File: config.mk
export PLATFORM = asap7
export DESIGN_NAME = lfsr_rand_delay
export DESIGN_NICKNAME = d
export VERILOG_FILES = /design/src/rtl/lfsr_rand_delay.sv
export SDC_FILE = /design/constraint.sdc
export NUM_CORES = 1
export LEC_CHECK = 0
export BUFFER_PORTS_ARGS = -buffer_cell BUFx4_ASAP7_75t_R
export CORE_ASPECT_RATIO = 0.5
export CORE_UTILIZATION = 45
export CORNER = TC
export CTS_CLUSTER_DIAMETER = 30
export DETAILED_ROUTE_END_ITERATION = 16
export PLACE_DENSITY = 0.7
export SLEW_MARGIN = 15
export SYNTH_ARGS = -nofsm -noshare
export SYNTH_HDL_FRONTEND = slang
export SYNTH_SLANG_ARGS = --single-unit
File: constraint.sdc
# times in ps, capacitances in fF
create_clock -name clk -period 580 [get_ports clk]
set_clock_uncertainty 20 [all_clocks]
set_input_delay 116 -clock clk [delete_from_list [all_inputs] [get_ports clk]]
set_output_delay 116 -clock clk [all_outputs]
set_load 5 [all_outputs]
File: src/rtl/lfsr_rand_delay.sv
// lfsr_rand_delay: Fibonacci LFSR feeding a tick-prescaled random delay timer.
// A start in IDLE draws D = MIN_DLY + low LFSR bits (clamped to MAX_DLY),
// counts D ticks of TICK_DIV clocks each, then holds ready until ack.
module lfsr_rand_delay #(
    parameter int                 WIDTH    = 16,
    parameter logic [WIDTH-1:0]   TAPS     = 16'hB400,
    parameter int                 MIN_DLY  = 500,
    parameter int                 MAX_DLY  = 5000,
    parameter int                 TICK_DIV = 50000,
    localparam int                RW       = $clog2(MAX_DLY - MIN_DLY + 1),
    localparam int                CW       = $clog2(MAX_DLY + 1)
) (
    input  logic             clk,
    input  logic             reset,
    input  logic             seed_load,
    input  logic [WIDTH-1:0] seed,
    input  logic             start,
    input  logic             abort,
    input  logic             ack,
    output logic [WIDTH-1:0] rnd,
    output logic [CW-1:0]    delay_val,
    output logic             busy,
    output logic             ready
);

    // A zero-width random field (MIN_DLY == MAX_DLY) still needs one bit to
    // slice; the clamp then pins the result to MAX_DLY anyway.
    localparam int RWS = (RW < 1) ? 1 : RW;
    localparam int PW  = (TICK_DIV > 1) ? $clog2(TICK_DIV) : 1;

    localparam logic [PW-1:0] PRE_RELOAD = PW'(TICK_DIV - 1);
    localparam logic [CW:0]   MIN_EXT    = (CW + 1)'(MIN_DLY);
    localparam logic [CW:0]   MAX_EXT    = (CW + 1)'(MAX_DLY);

    typedef enum logic [1:0] {
        IDLE  = 2'd0,
        COUNT = 2'd1,
        DONE  = 2'd2
    } state_t;

    state_t           state;
    logic [PW-1:0]    prescale;
    logic [CW-1:0]    tick_cnt;

    logic             fb;
    logic [WIDTH-1:0] rnd_next;
    logic [RWS-1:0]   raw;
    logic [CW:0]      dly_sum;
    logic [CW-1:0]    dly_clamped;

    // Next LFSR state and the candidate delay drawn from the current state.
    // NOTE: every always_comb output gets a value on every path (here by
    // unconditional assignment); a missed path would infer a latch.
    always_comb begin
        fb          = ^(rnd & TAPS);
        rnd_next    = {rnd[WIDTH-2:0], fb};
        raw         = rnd[RWS-1:0];
        // One extra bit of headroom so MIN_DLY + raw cannot wrap before the clamp.
        dly_sum     = MIN_EXT + (CW + 1)'(raw);
        dly_clamped = (dly_sum > MAX_EXT) ? MAX_EXT[CW-1:0] : dly_sum[CW-1:0];
    end

    // LFSR register: seeds on request (zero seed mapped to 1), free-runs otherwise.
    // NOTE: clocked state uses non-blocking assignments so every register
    // samples pre-edge values, independent of statement order.
    always_ff @(posedge clk) begin
        if (reset) begin
            rnd <= WIDTH'(1);
        end else if (seed_load) begin
            rnd <= (seed == '0) ? WIDTH'(1) : seed;
        end else begin
            rnd <= rnd_next;
        end
    end

    // Delay FSM with registered busy/ready; abort outranks terminal count.
    always_ff @(posedge clk) begin
        if (reset) begin
            state     <= IDLE;
            busy      <= 1'b0;
            ready     <= 1'b0;
            delay_val <= '0;
            prescale  <= '0;
            tick_cnt  <= '0;
        end else begin
            case (state)
                IDLE: begin
                    if (start) begin
                        delay_val <= dly_clamped;
                        tick_cnt  <= dly_clamped;
                        prescale  <= PRE_RELOAD;
                        state     <= COUNT;
                        busy      <= 1'b1;
                    end
                end
                COUNT: begin
                    if (abort) begin
                        state <= IDLE;
                        busy  <= 1'b0;
                    end else if (prescale == '0) begin
                        prescale <= PRE_RELOAD;
                        tick_cnt <= tick_cnt - CW'(1);
                        if (tick_cnt == CW'(1)) begin
                            state <= DONE;
                            busy  <= 1'b0;
                            ready <= 1'b1;
                        end
                    end else begin
                        prescale <= prescale - PW'(1);
                    end
                end
                DONE: begin
                    if (ack) begin
                        state <= IDLE;
                        ready <= 1'b0;
                    end
                end
                default: begin
                    state <= IDLE;
                    busy  <= 1'b0;
                    ready <= 1'b0;
                end
            endcase
        end
    end

endmodule

==> results.md, run 1 <==
- Status: complete, no violations
- 1st-iter DRT viols: 87
- Post-synthesis adder-cell area fraction: 0%
- Pwr Total: 398.3 µW
- Cell internal pwr: 269.2 µW
- Fmax achieved: 2855 MHz
- Max-cap viol count: 0
- Die area: 161.5 µm²
- Clock H-tree levels: 3
- Most common cell after layout, fill and taps aside: DFFHQNx1
- Area share of xor/xnor cells in the synthesized design: 9.505%
- Kind of end point of the critical path: register
- Post-CTS Setup Inserts: 0
- PD cells: 6991 mW/mm²
- IO Pins: 53
- Mapped Avg Cell Area: 0.1301 µm²
- Post-route DRC: 0
- Synthesis-stage register bit count: 62
- Largest net degree at the start of global routing: 33
- Arrival @ worst endpoint: 381 ps
- Placed cell areas: roughly 55 µm²
- First-pass GRT wire length: 1.512 mm
- Via/cell ratio: 7.114
- Syn nets: ~410
- Clock Sinks: 62
- # diodes: 0
- Kind of critical path: register to register
- Total grt overflow: 0
- Inst Count DP: 475
- Worst Path Max Fanout: 15
- Combinational cell fraction of total power: approximately 36%
- Slew margin rel.: 19.97%
- Final worst path period share: 60.40%
- Max IR drop VDD: 0.001864 V
- # resized after CTS: 0
- Synth warn: 1
- Min cycle time layout: 350.3 ps
- CTS tree: built
- Vias in the first global route: 3,343
- Hold-fix buffers at CTS: 0
- M3 Wirelength: 425 µm
- CTS max path bufs: 2
- Antenna Nets Post-Route: 0
- Compound-cell area share of the yosys netlist: 22.03%
- Die height: 9.500 µm
- Pre-Repair DR Iteration Count: 4
- Main combinational cell family by area after synthesis: simple AND/OR/NAND/NOR gates
- DR vias: 3,493
- Fin. Hold Viols: 0
- Most frequent cells in the layout: DFFHQNx1, BUFx4, INVx1, NAND2x1
- Dpl hpwl: 661.7 µm
- Routed WL: 915 µm
- Syn-to-layout area delta: 12.56%
- Leakage Power: between 0.04 and 0.05 µW
- Nets: between 400 and 500
- Clk slew on worst S/H paths: 21 ps
- Initial Utilization: a little under half
- Setup TNS: 0 ps
- Root Buffer: BUFx4
- RSZ-0062 raised after global routing: no
- M2 wire length: 382 µm
- Highest routed layer: M5
- Worst Max-Slew Pin Slew: around 260 ps
- Switching part of the total power: 32.41%
- Mapped Cells: just under 400
- RD Place Congestion: 0.5341
- Share of power burned in registers: 41.7%
- Core region area: around 110 µm²
- M4 wire len: 80 µm
- Worst hold path class: register to register
- Routed wire per std cell: about 1.9 µm
- Seq/Total Area, Yosys: 35.71%
- Share of layout cells above drive strength 1: between 40% and 50%
- Endpoints failing setup: 0
- Die Span X: 17.00 µm
- Post-synth cell types: 37
- Finished Cell Area: 56.98 µm²
- Final std cells w/o fill: 491
- Slew Limit Fails: 0
- CP startpoint kind: register
- Simple-gate share of the synthesized area: 23.79%
- Synthesized cell area: a little over 50 µm²
- # port buffers: 52
- All-layer global routing usage: 7.337%
- Reported net switching power: 129.1 µW
- CP required: 610 ps
- Clock power share: between 20% and 30%
- Core Rows: 27
- Clk Latency, worst-skew pair: 62 ps
- CTS Buf Count: 9
flip-flops by register name, summed over array words and instances (netlist names):
name,count
prescale,16
ready,1
busy,1
state,2
delay_val,13
tick_cnt,13
rnd,16
critical path: stages, from the launching register on:
cell	delay, ps
DFFHQNx1	65
INVx1	33
NAND2x1	75
NAND2x1	66
OR3x1	44
INVx1	12
AO21x1	20
power by group through the flow:
stage	Clock, µW	Combinational [µW]	Sequential [µW]
2_1_floorplan	0	127	168
3_3_place_gp	0	144	171
3_5_place_dp	0	144	171
4_1_cts	89.0	145	166
5_1_grt	91.9	151	167
6_report	87.5	145	166
layer usage:
layer,up-vias,track usage [%]
M5,0,1.804
M1,1428,-
M2,1870,15.68
M7,-,0
M6,0,0
M3,160,14.44
M4,35,3.721
logic make-up (layout without fill, tap and decap cells):
| kind of cell | count (synthesis) | count (layout) |
|---|---|---|
| AOI/OAI and AO/OA | 96 | 96 |
| DFF | 62 | 62 |
| buffers and inverters | 75 | 123 |
| and+or+nand+nor | 126 | 126 |
| xor gates and xnor gates | 30 | 30 |
cells in the mapped netlist:
cell / number / area, µm²
AND4x2: 5 / 0.5832
AO21x2: 2 / 0.2041
AOI21x1: 6 / 0.6998
OR3x1: 9 / 0.7873
AND2x4: 2 / 0.2916
NOR3x1: 1 / 0.1604
AND5x1: 4 / 0.4666
OR2x2: 4 / 0.3499
BUFx4f: 1 / 0.1166
AOI211x1: 1 / 0.1750
BUFx8: 1 / 0.1750
AND5x2: 1 / 0.2916
NAND2x1: 31 / 2.712
DFFHQNx1: 62 / 18.08
OR4x1: 2 / 0.2041
AOI221x1: 4 / 0.8165
OA21x2: 15 / 1.531
OAI21x1: 5 / 0.5832
NOR2x1: 9 / 0.7873
NAND3x1: 2 / 0.3208
BUFx12f: 1 / 0.2624
INVx1: 54 / 2.362
AOI22x1: 1 / 0.1458
AND4x1: 9 / 0.9185
AO21x1: 20 / 1.750
XOR2x2: 2 / 0.3208
BUFx3: 1 / 0.08748
AND3x1: 23 / 2.012
AO211x2: 1 / 0.2333
AND2x2: 22 / 1.925
AO31x2: 2 / 0.4666
OA211x2: 28 / 3.266
OR5x1: 2 / 0.2333
BUFx6f: 4 / 0.5832
AO32x1: 11 / 1.283
XNOR2x2: 28 / 4.491
BUFx2: 13 / 0.9477
cell type report:
type	count	area [µm²]
Clock buffer	13	1.341
Clock inverter	3	0.2187
Fill cell	554	52.07
Inverter	54	2.362
Multi-Input combinational cell	252	28.01
Sequential cell	62	18.08
Tap cell	54	1.575
Timing Repair Buffer	53	5.395
through the flow:
step | utilization, % | setup WS, ps | hold WS [ps]
finish | 52.25 | 229.7 | 43.56
global route | 52.25 | 214.3 | 44.82
CTS | 52.25 | 231.3 | 43.42
detailed placement | 50.82 | 198.4 | 42.95
global placement | 50.82 | 199.8 | 41.00
floorplan | - | 239.0 | 38.80
worst paths after layout:
path	startpoint	end	slack, ps	cells past startpoint
max	state[0]	tick_cnt[4]	230	6
min	prescale[15]	prescale[15]	44	1
max reg2reg	state[0]	tick_cnt[4]	230	6
min reg2reg	prescale[15]	prescale[15]	44	1
(Power assumes the default switching activity.)
==> run 2, diff against run 1 <==
Settings changed: PLACE_DENSITY 0.7 to 0.73.
Clock period 580 ps to 310 ps, I/O delays scaled along.
==> results.md, run 2 (synthesis gave the netlist of run 1 again) <==
- Fmax achieved: 3303 MHz (+16%)
- Nets: 489 (+7.7%)
- Kind of end point of the critical path: register
- Routed WL: 974 µm (+6.4%)
- IO Pins: 53 (unchanged)
- Clk slew on worst S/H paths: 22 ps (about the same)
- Endpoints failing setup: 0 (unchanged)
- 1st-iter DRT viols: 47 (-46%)
- Initial Utilization: 46.42% (unchanged)
- Share of layout cells above drive strength 1: 45.65% (+4.2 points)
- M4 wire len: 85 µm (+6.3%)
- First-pass GRT wire length: 1.574 mm (+4.1%)
- Post-CTS Setup Inserts: 0 (unchanged)
- # resized after CTS: 0 (unchanged)
- DR vias: 3,714 (+6.3%)
- Dpl hpwl: 725.6 µm (+9.7%)
- Hold-fix buffers at CTS: 0 (unchanged)
- Vias in the first global route: 3,491 (+4.4%)
- Post-route DRC: 0 (unchanged)
- Biggest regs: prescale (16), rnd (16)
- Syn-to-layout area delta: 19.01%
- Delay-heaviest family, CP: simple AND/OR/NAND/NOR gates
- Via/cell ratio: 7.074 (-0.56%)
- Arrival @ worst endpoint: 340 ps (-40 ps)
- Die Span X: 17.00 µm (unchanged)
- Largest net degree at the start of global routing: 33 (unchanged)
- Min cycle time layout: 302.8 ps (-47.55 ps)
- RD Place Congestion: 0.5469 (+2.4%)
- Total grt overflow: 0 (unchanged)
- CTS tree: built
- Placed cell areas: 58.54 µm² (+5.6%)
- Worst Max-Slew Pin Slew: 115.4 ps (-140.7 ps)
- Worst hold path class: primary input to register
- All-layer global routing usage: 7.704% (+0.37 points)
- Slowest-stage cell, CP: DFFHQNx1
- Leakage Power: 0.05483 µW (+11%)
- Worst Path Max Fanout: 11 (-4)
- Die height: 9.500 µm (unchanged)
- # port buffers: 52 (unchanged)
- Pre-Repair DR Iteration Count: 3 (-1)
- Max IR drop VDD: 0.003208 V (+72%)
- Routed wire per std cell: 1.855 µm (-0.45%)
- Root Buffer: BUFx4
- Core Rows: 27 (unchanged)
- Clock Sinks: 62 (unchanged)
- Highest routed layer: M5
- Max-cap viol count: 0 (unchanged)
- Setup TNS: 0 ps (unchanged)
- Finished Cell Area: 60.24 µm² (+5.7%)
- Worst hold slack: 17.28 ps (-26.28 ps)
- Final worst path period share: 97.66% (+37 points)
- CP required: 348 ps (-263 ps)
- Core region area: 109.0 µm² (unchanged)
- Status: complete, no violations
- Filler instances: 554 (unchanged)
- PD cells: 13,060 mW/mm² (+87%)
- Most frequent cells in the layout: DFFHQNx1, BUFx4, INVx1, BUFx3, NAND2x1
- CP Cell Sequence: OA21x2 -> AND5x1 -> AND4x1 -> XNOR2x2 -> AND2x2
- Most common cell after layout, fill and taps aside: DFFHQNx1
- CP startpoint kind: register
- Antenna Nets Post-Route: 0 (unchanged)
- Pwr Total: 786.9 µW (+98%)
- Kind of critical path: register to register
- # diodes: 0 (unchanged)
- Final core occ: 55.25% (+3.0 points)
- CTS max path bufs: 2 (unchanged)
- Buf+Inv Stages, Crit Path: 0 (-2)
- CTS Buf Count: 9 (unchanged)
- M3 Wirelength: 466 µm (+9.6%)
- Clk Latency, worst-skew pair: 62 ps (about the same)
- RSZ-0062 raised after global routing: no
- Slew Limit Fails: 0 (unchanged)
- M2 wire length: 390 µm (+2.1%)
- Slew margin rel.: 63.93% (+44 points)
- Die area: 161.5 µm² (unchanged)
- Max incr delay on CP: 84 ps (+9 ps)
- Fin. Hold Viols: 0 (unchanged)
- Clock H-tree levels: 3 (unchanged)
## run 2: cell count changes in the layout (fill, tap and decap cells not counted)
cell    before  now
BUFx4f       0    2
BUFx10       1    2
BUFx2        3    0
INVx3        3    2
BUFx3        1   35
BUFx6f       0    1
## run 2: metal layers
layer,vias to the layer above,global-route usage (%)
M4,40,3.207
M7,-,0
M5,0,2.016
M2,2000,16.95
M6,0,0
M1,1497,-
M3,177,15.22
## run 2: report_power, final
part | internal (µW) | total, µW | switching [µW]
clock | 93.2 | 180 | 86.9
sequential | 278 | 302 | 23.5
combinational | 166 | 305 | 139
## run 2: metrics by stage
step | std cells | worst slack, ps
floorplan | 389 | 12.16
global placement | 510 | 2.943
detailed placement | 510 | 1.372
CTS | 525 | 9.825
global route | 525 | 0.09720
finish | 525 | 7.245
## run 2: final timing paths
check	startpoint	end	slack, ps	cells after the start
setup / recovery	state[1]	prescale[13]	7	5
hold / removal	seed[13]	rnd[13]	17	2
setup reg to reg	state[1]	prescale[13]	7	5
hold reg to reg	prescale[15]	prescale[15]	42	1
## run 2: layout make-up
class | count | area, µm² | share of cell area [%]
Multi-Input combinational cell | 252 | 28.01 | 46.49
Inverter | 54 | 2.362 | 3.921
Timing Repair Buffer | 88 | 8.515 | 14.13
Sequential cell | 62 | 18.08 | 30.01
Tap cell | 54 | 1.575 | 2.614
Clock buffer | 13 | 1.560 | 2.590
Clock inverter | 2 | 0.1458 | 0.2420
==> run 3, diff against run 2 <==
Settings changed: CELL_PAD_IN_SITES_DETAIL_PLACEMENT set to 1, CELL_PAD_IN_SITES_GLOBAL_PLACEMENT set to 2, CORE_UTILIZATION 45 to 38, PLACE_DENSITY 0.73 to 0.85.
Clock period 310 ps to 305 ps, I/O delays scaled along.
==> results.md, run 3 (synthesis gave the netlist of run 1 again) <==
- Max IR drop VDD: 0.003160 V (-1.5%)
- First-pass GRT wire length: 1.736 mm (+10%)
- Share of power burned in registers: 38.1% (-0.3 points)
- Max incr delay on CP: 68 ps (-16 ps)
- Buf+Inv Stages, Crit Path: 0 (unchanged)
- Clock Sinks: 62 (unchanged)
- Antenna Nets Post-Route: 0 (unchanged)
- Total grt overflow: 0 (unchanged)
- Share of layout cells above drive strength 1: 46.89% (+1.2 points)
- CP Cell Sequence: AND4x2 -> AND5x2 -> OA211x2 -> OAI21x1 -> OA21x2 -> AOI21x1
- Routed WL: 1.071 mm (+10%)
- Delay-heaviest family, CP: compound AO/OA/AOI/OAI gates
- Clock H-tree levels: 3 (unchanged)
- Kind of critical path: register to register
- Max-cap viol count: 0 (unchanged)
- Clk Latency, worst-skew pair: 61 ps (about the same)
- Pre-Repair DR Iteration Count: 3 (unchanged)
- Most frequent cells in the layout: DFFHQNx1, BUFx4, INVx1, BUFx3, NAND2x1
- Worst Path Max Fanout: 12 (+1)
- Min cycle time layout: 298.3 ps (-4.415 ps)
- Post-route DRC: 0 (unchanged)
- Largest net degree at the start of global routing: 33 (unchanged)
- Via/cell ratio: 6.989 (-1.2%)
- DR vias: 3,774 (+1.6%)
- Cell internal pwr: 550.8 µW (+2.5%)
- 1st-iter DRT viols: 77 (+64%)
- CP startpoint kind: register
- Fin. Hold Viols: 0 (unchanged)
- Placed cell areas: 59.59 µm² (+1.8%)
- Biggest regs: prescale (16), rnd (16)
- Syn-to-layout area delta: 21.08%
- CTS tree: built
- Endpoints failing setup: 0 (unchanged)
- Leakage Power: 0.05646 µW (+3.0%)
- Root Buffer: BUFx4
- IO Pins: 53 (unchanged)
- Kind of end point of the critical path: register
- Worst Max-Slew Pin Slew: 114.9 ps (-0.5010 ps)
- Core region area: 127.3 µm² (+17%)
- PD cells: 13,080 mW/mm² (+0.15%)
- # resized after CTS: 0 (unchanged)
- Combinational cell fraction of total power: 39.9% (+1.1 points)
- Nets: 500 (+2.2%)
- Initial Utilization: 39.78% (-6.6 points)
- Most common cell after layout, fill and taps aside: DFFHQNx1
- Finished Cell Area: 61.29 µm² (+1.7%)
- Slowest-stage cell, CP: DFFHQNx1
- Arrival @ worst endpoint: 326 ps (-15 ps)
- RSZ-0062 raised after global routing: yes
- Die Span X: 18.32 µm (+7.8%)
- CTS Buf Count: 9 (unchanged)
- Final core occ: 48.16% (-7.1 points)
- CTS max path bufs: 2 (unchanged)
- Switching part of the total power: 31.30% (-0.39 points)
- Final worst path period share: 97.82% (+0.15 points)
- Reported net switching power: 251.0 µW (+0.65%)
- All-layer global routing usage: 7.280% (-0.42 points)
- Die area: 186.2 µm² (+15%)
- Fmax achieved: 3352 MHz (+1.5%)
- Dpl hpwl: 814.1 µm (+12%)
- Slew margin rel.: 64.09% (+0.16 points)
- Status: complete, no violations
- Clk slew on worst S/H paths: 21 ps (about the same)
- Clock power share: 21.9% (-1.0 points)
- # diodes: 0 (unchanged)
- # port buffers: 52 (unchanged)
- Routed wire per std cell: 1.983 µm (+6.9%)
- Vias in the first global route: 3,689 (+5.7%)
- RD Place Congestion: 0.5594 (+2.3%)
- Core Rows: 29 (+7.4%)
- Slew Limit Fails: 0 (unchanged)
- Worst hold path class: primary input to register
- CP required: 332 ps (-15 ps)
- Die height: 10.16 µm (+7.0%)
## run 3: cell count changes in the layout (fill, tap and decap cells not counted), sizes merged
cell	previous run	this run
BUF	101	114
INV	56	54
## run 3: path summary, 6_finish.rpt
kind                                    from            to  slack, ps  cells past startpoint
worst max-delay path             prescale[6]   tick_cnt[8]          7                      6
worst min-delay path                 seed[5]        rnd[5]         18                      2
worst max register to register   prescale[6]   tick_cnt[8]          7                      6
worst min register to register  delay_val[7]  delay_val[7]         43                      1
## run 3: cell type report
class | instances | area [µm²]
fill | 860 | 65.97
multi-input combinational | 252 | 28.01
inverter | 54 | 2.362
timing repair buffer | 99 | 9.535
clock buffer | 15 | 1.618
sequential | 62 | 18.08
tap | 58 | 1.691
## run 3: power by group through the flow
| stage | combinational (µW) | sequential, µW | clock [µW] |
|---|---|---|---|
| after global placement | 317 | 315 | 0 |
| after floorplan | 242 | 319 | 0 |
| after global routing | 333 | 308 | 186 |
| after detailed placement | 319 | 316 | 0 |
| after CTS | 320 | 306 | 179 |
| final | 320 | 306 | 176 |
## run 3: metrics by stage
| step | power [µW] | hold slack [ps] | setup TNS [ps] | std cells | worst slack, ps |
|---|---|---|---|---|---|
| after detailed placement | 634.6 | 42.61 | -0.4416 | 524 | -0.4416 |
| after floorplan | 561.5 | 38.80 | 0 | 389 | 7.156 |
| after CTS | 805.4 | 15.60 | 0 | 539 | 6.715 |
| final | 801.8 | 17.52 | 0 | 540 | 6.661 |
| after global placement | 632.3 | 42.71 | 0 | 524 | 0.04263 |
| after global routing | 827.1 | 12.69 | -0.3252 | 540 | -0.3252 |
## run 3: per-layer routing
layer  global-route usage (%)  routed length (µm)  share of wire [%]  up-vias
M3                      14.83                 513                 48      132
M2                      15.90                 467                 44     2087
M7                          0                   0                  0        -
M1                          -                   -                  -     1519
M6                          0                   0                  0        0
M5                      1.882                  29                2.7        0
M4                      2.668                  60                5.6       36
## run 3: timing repair
item                       4_1_cts  5_1_grt
hold buffers                     0        0
setup endpoints to repair        0        4
setup buffers                    0        1
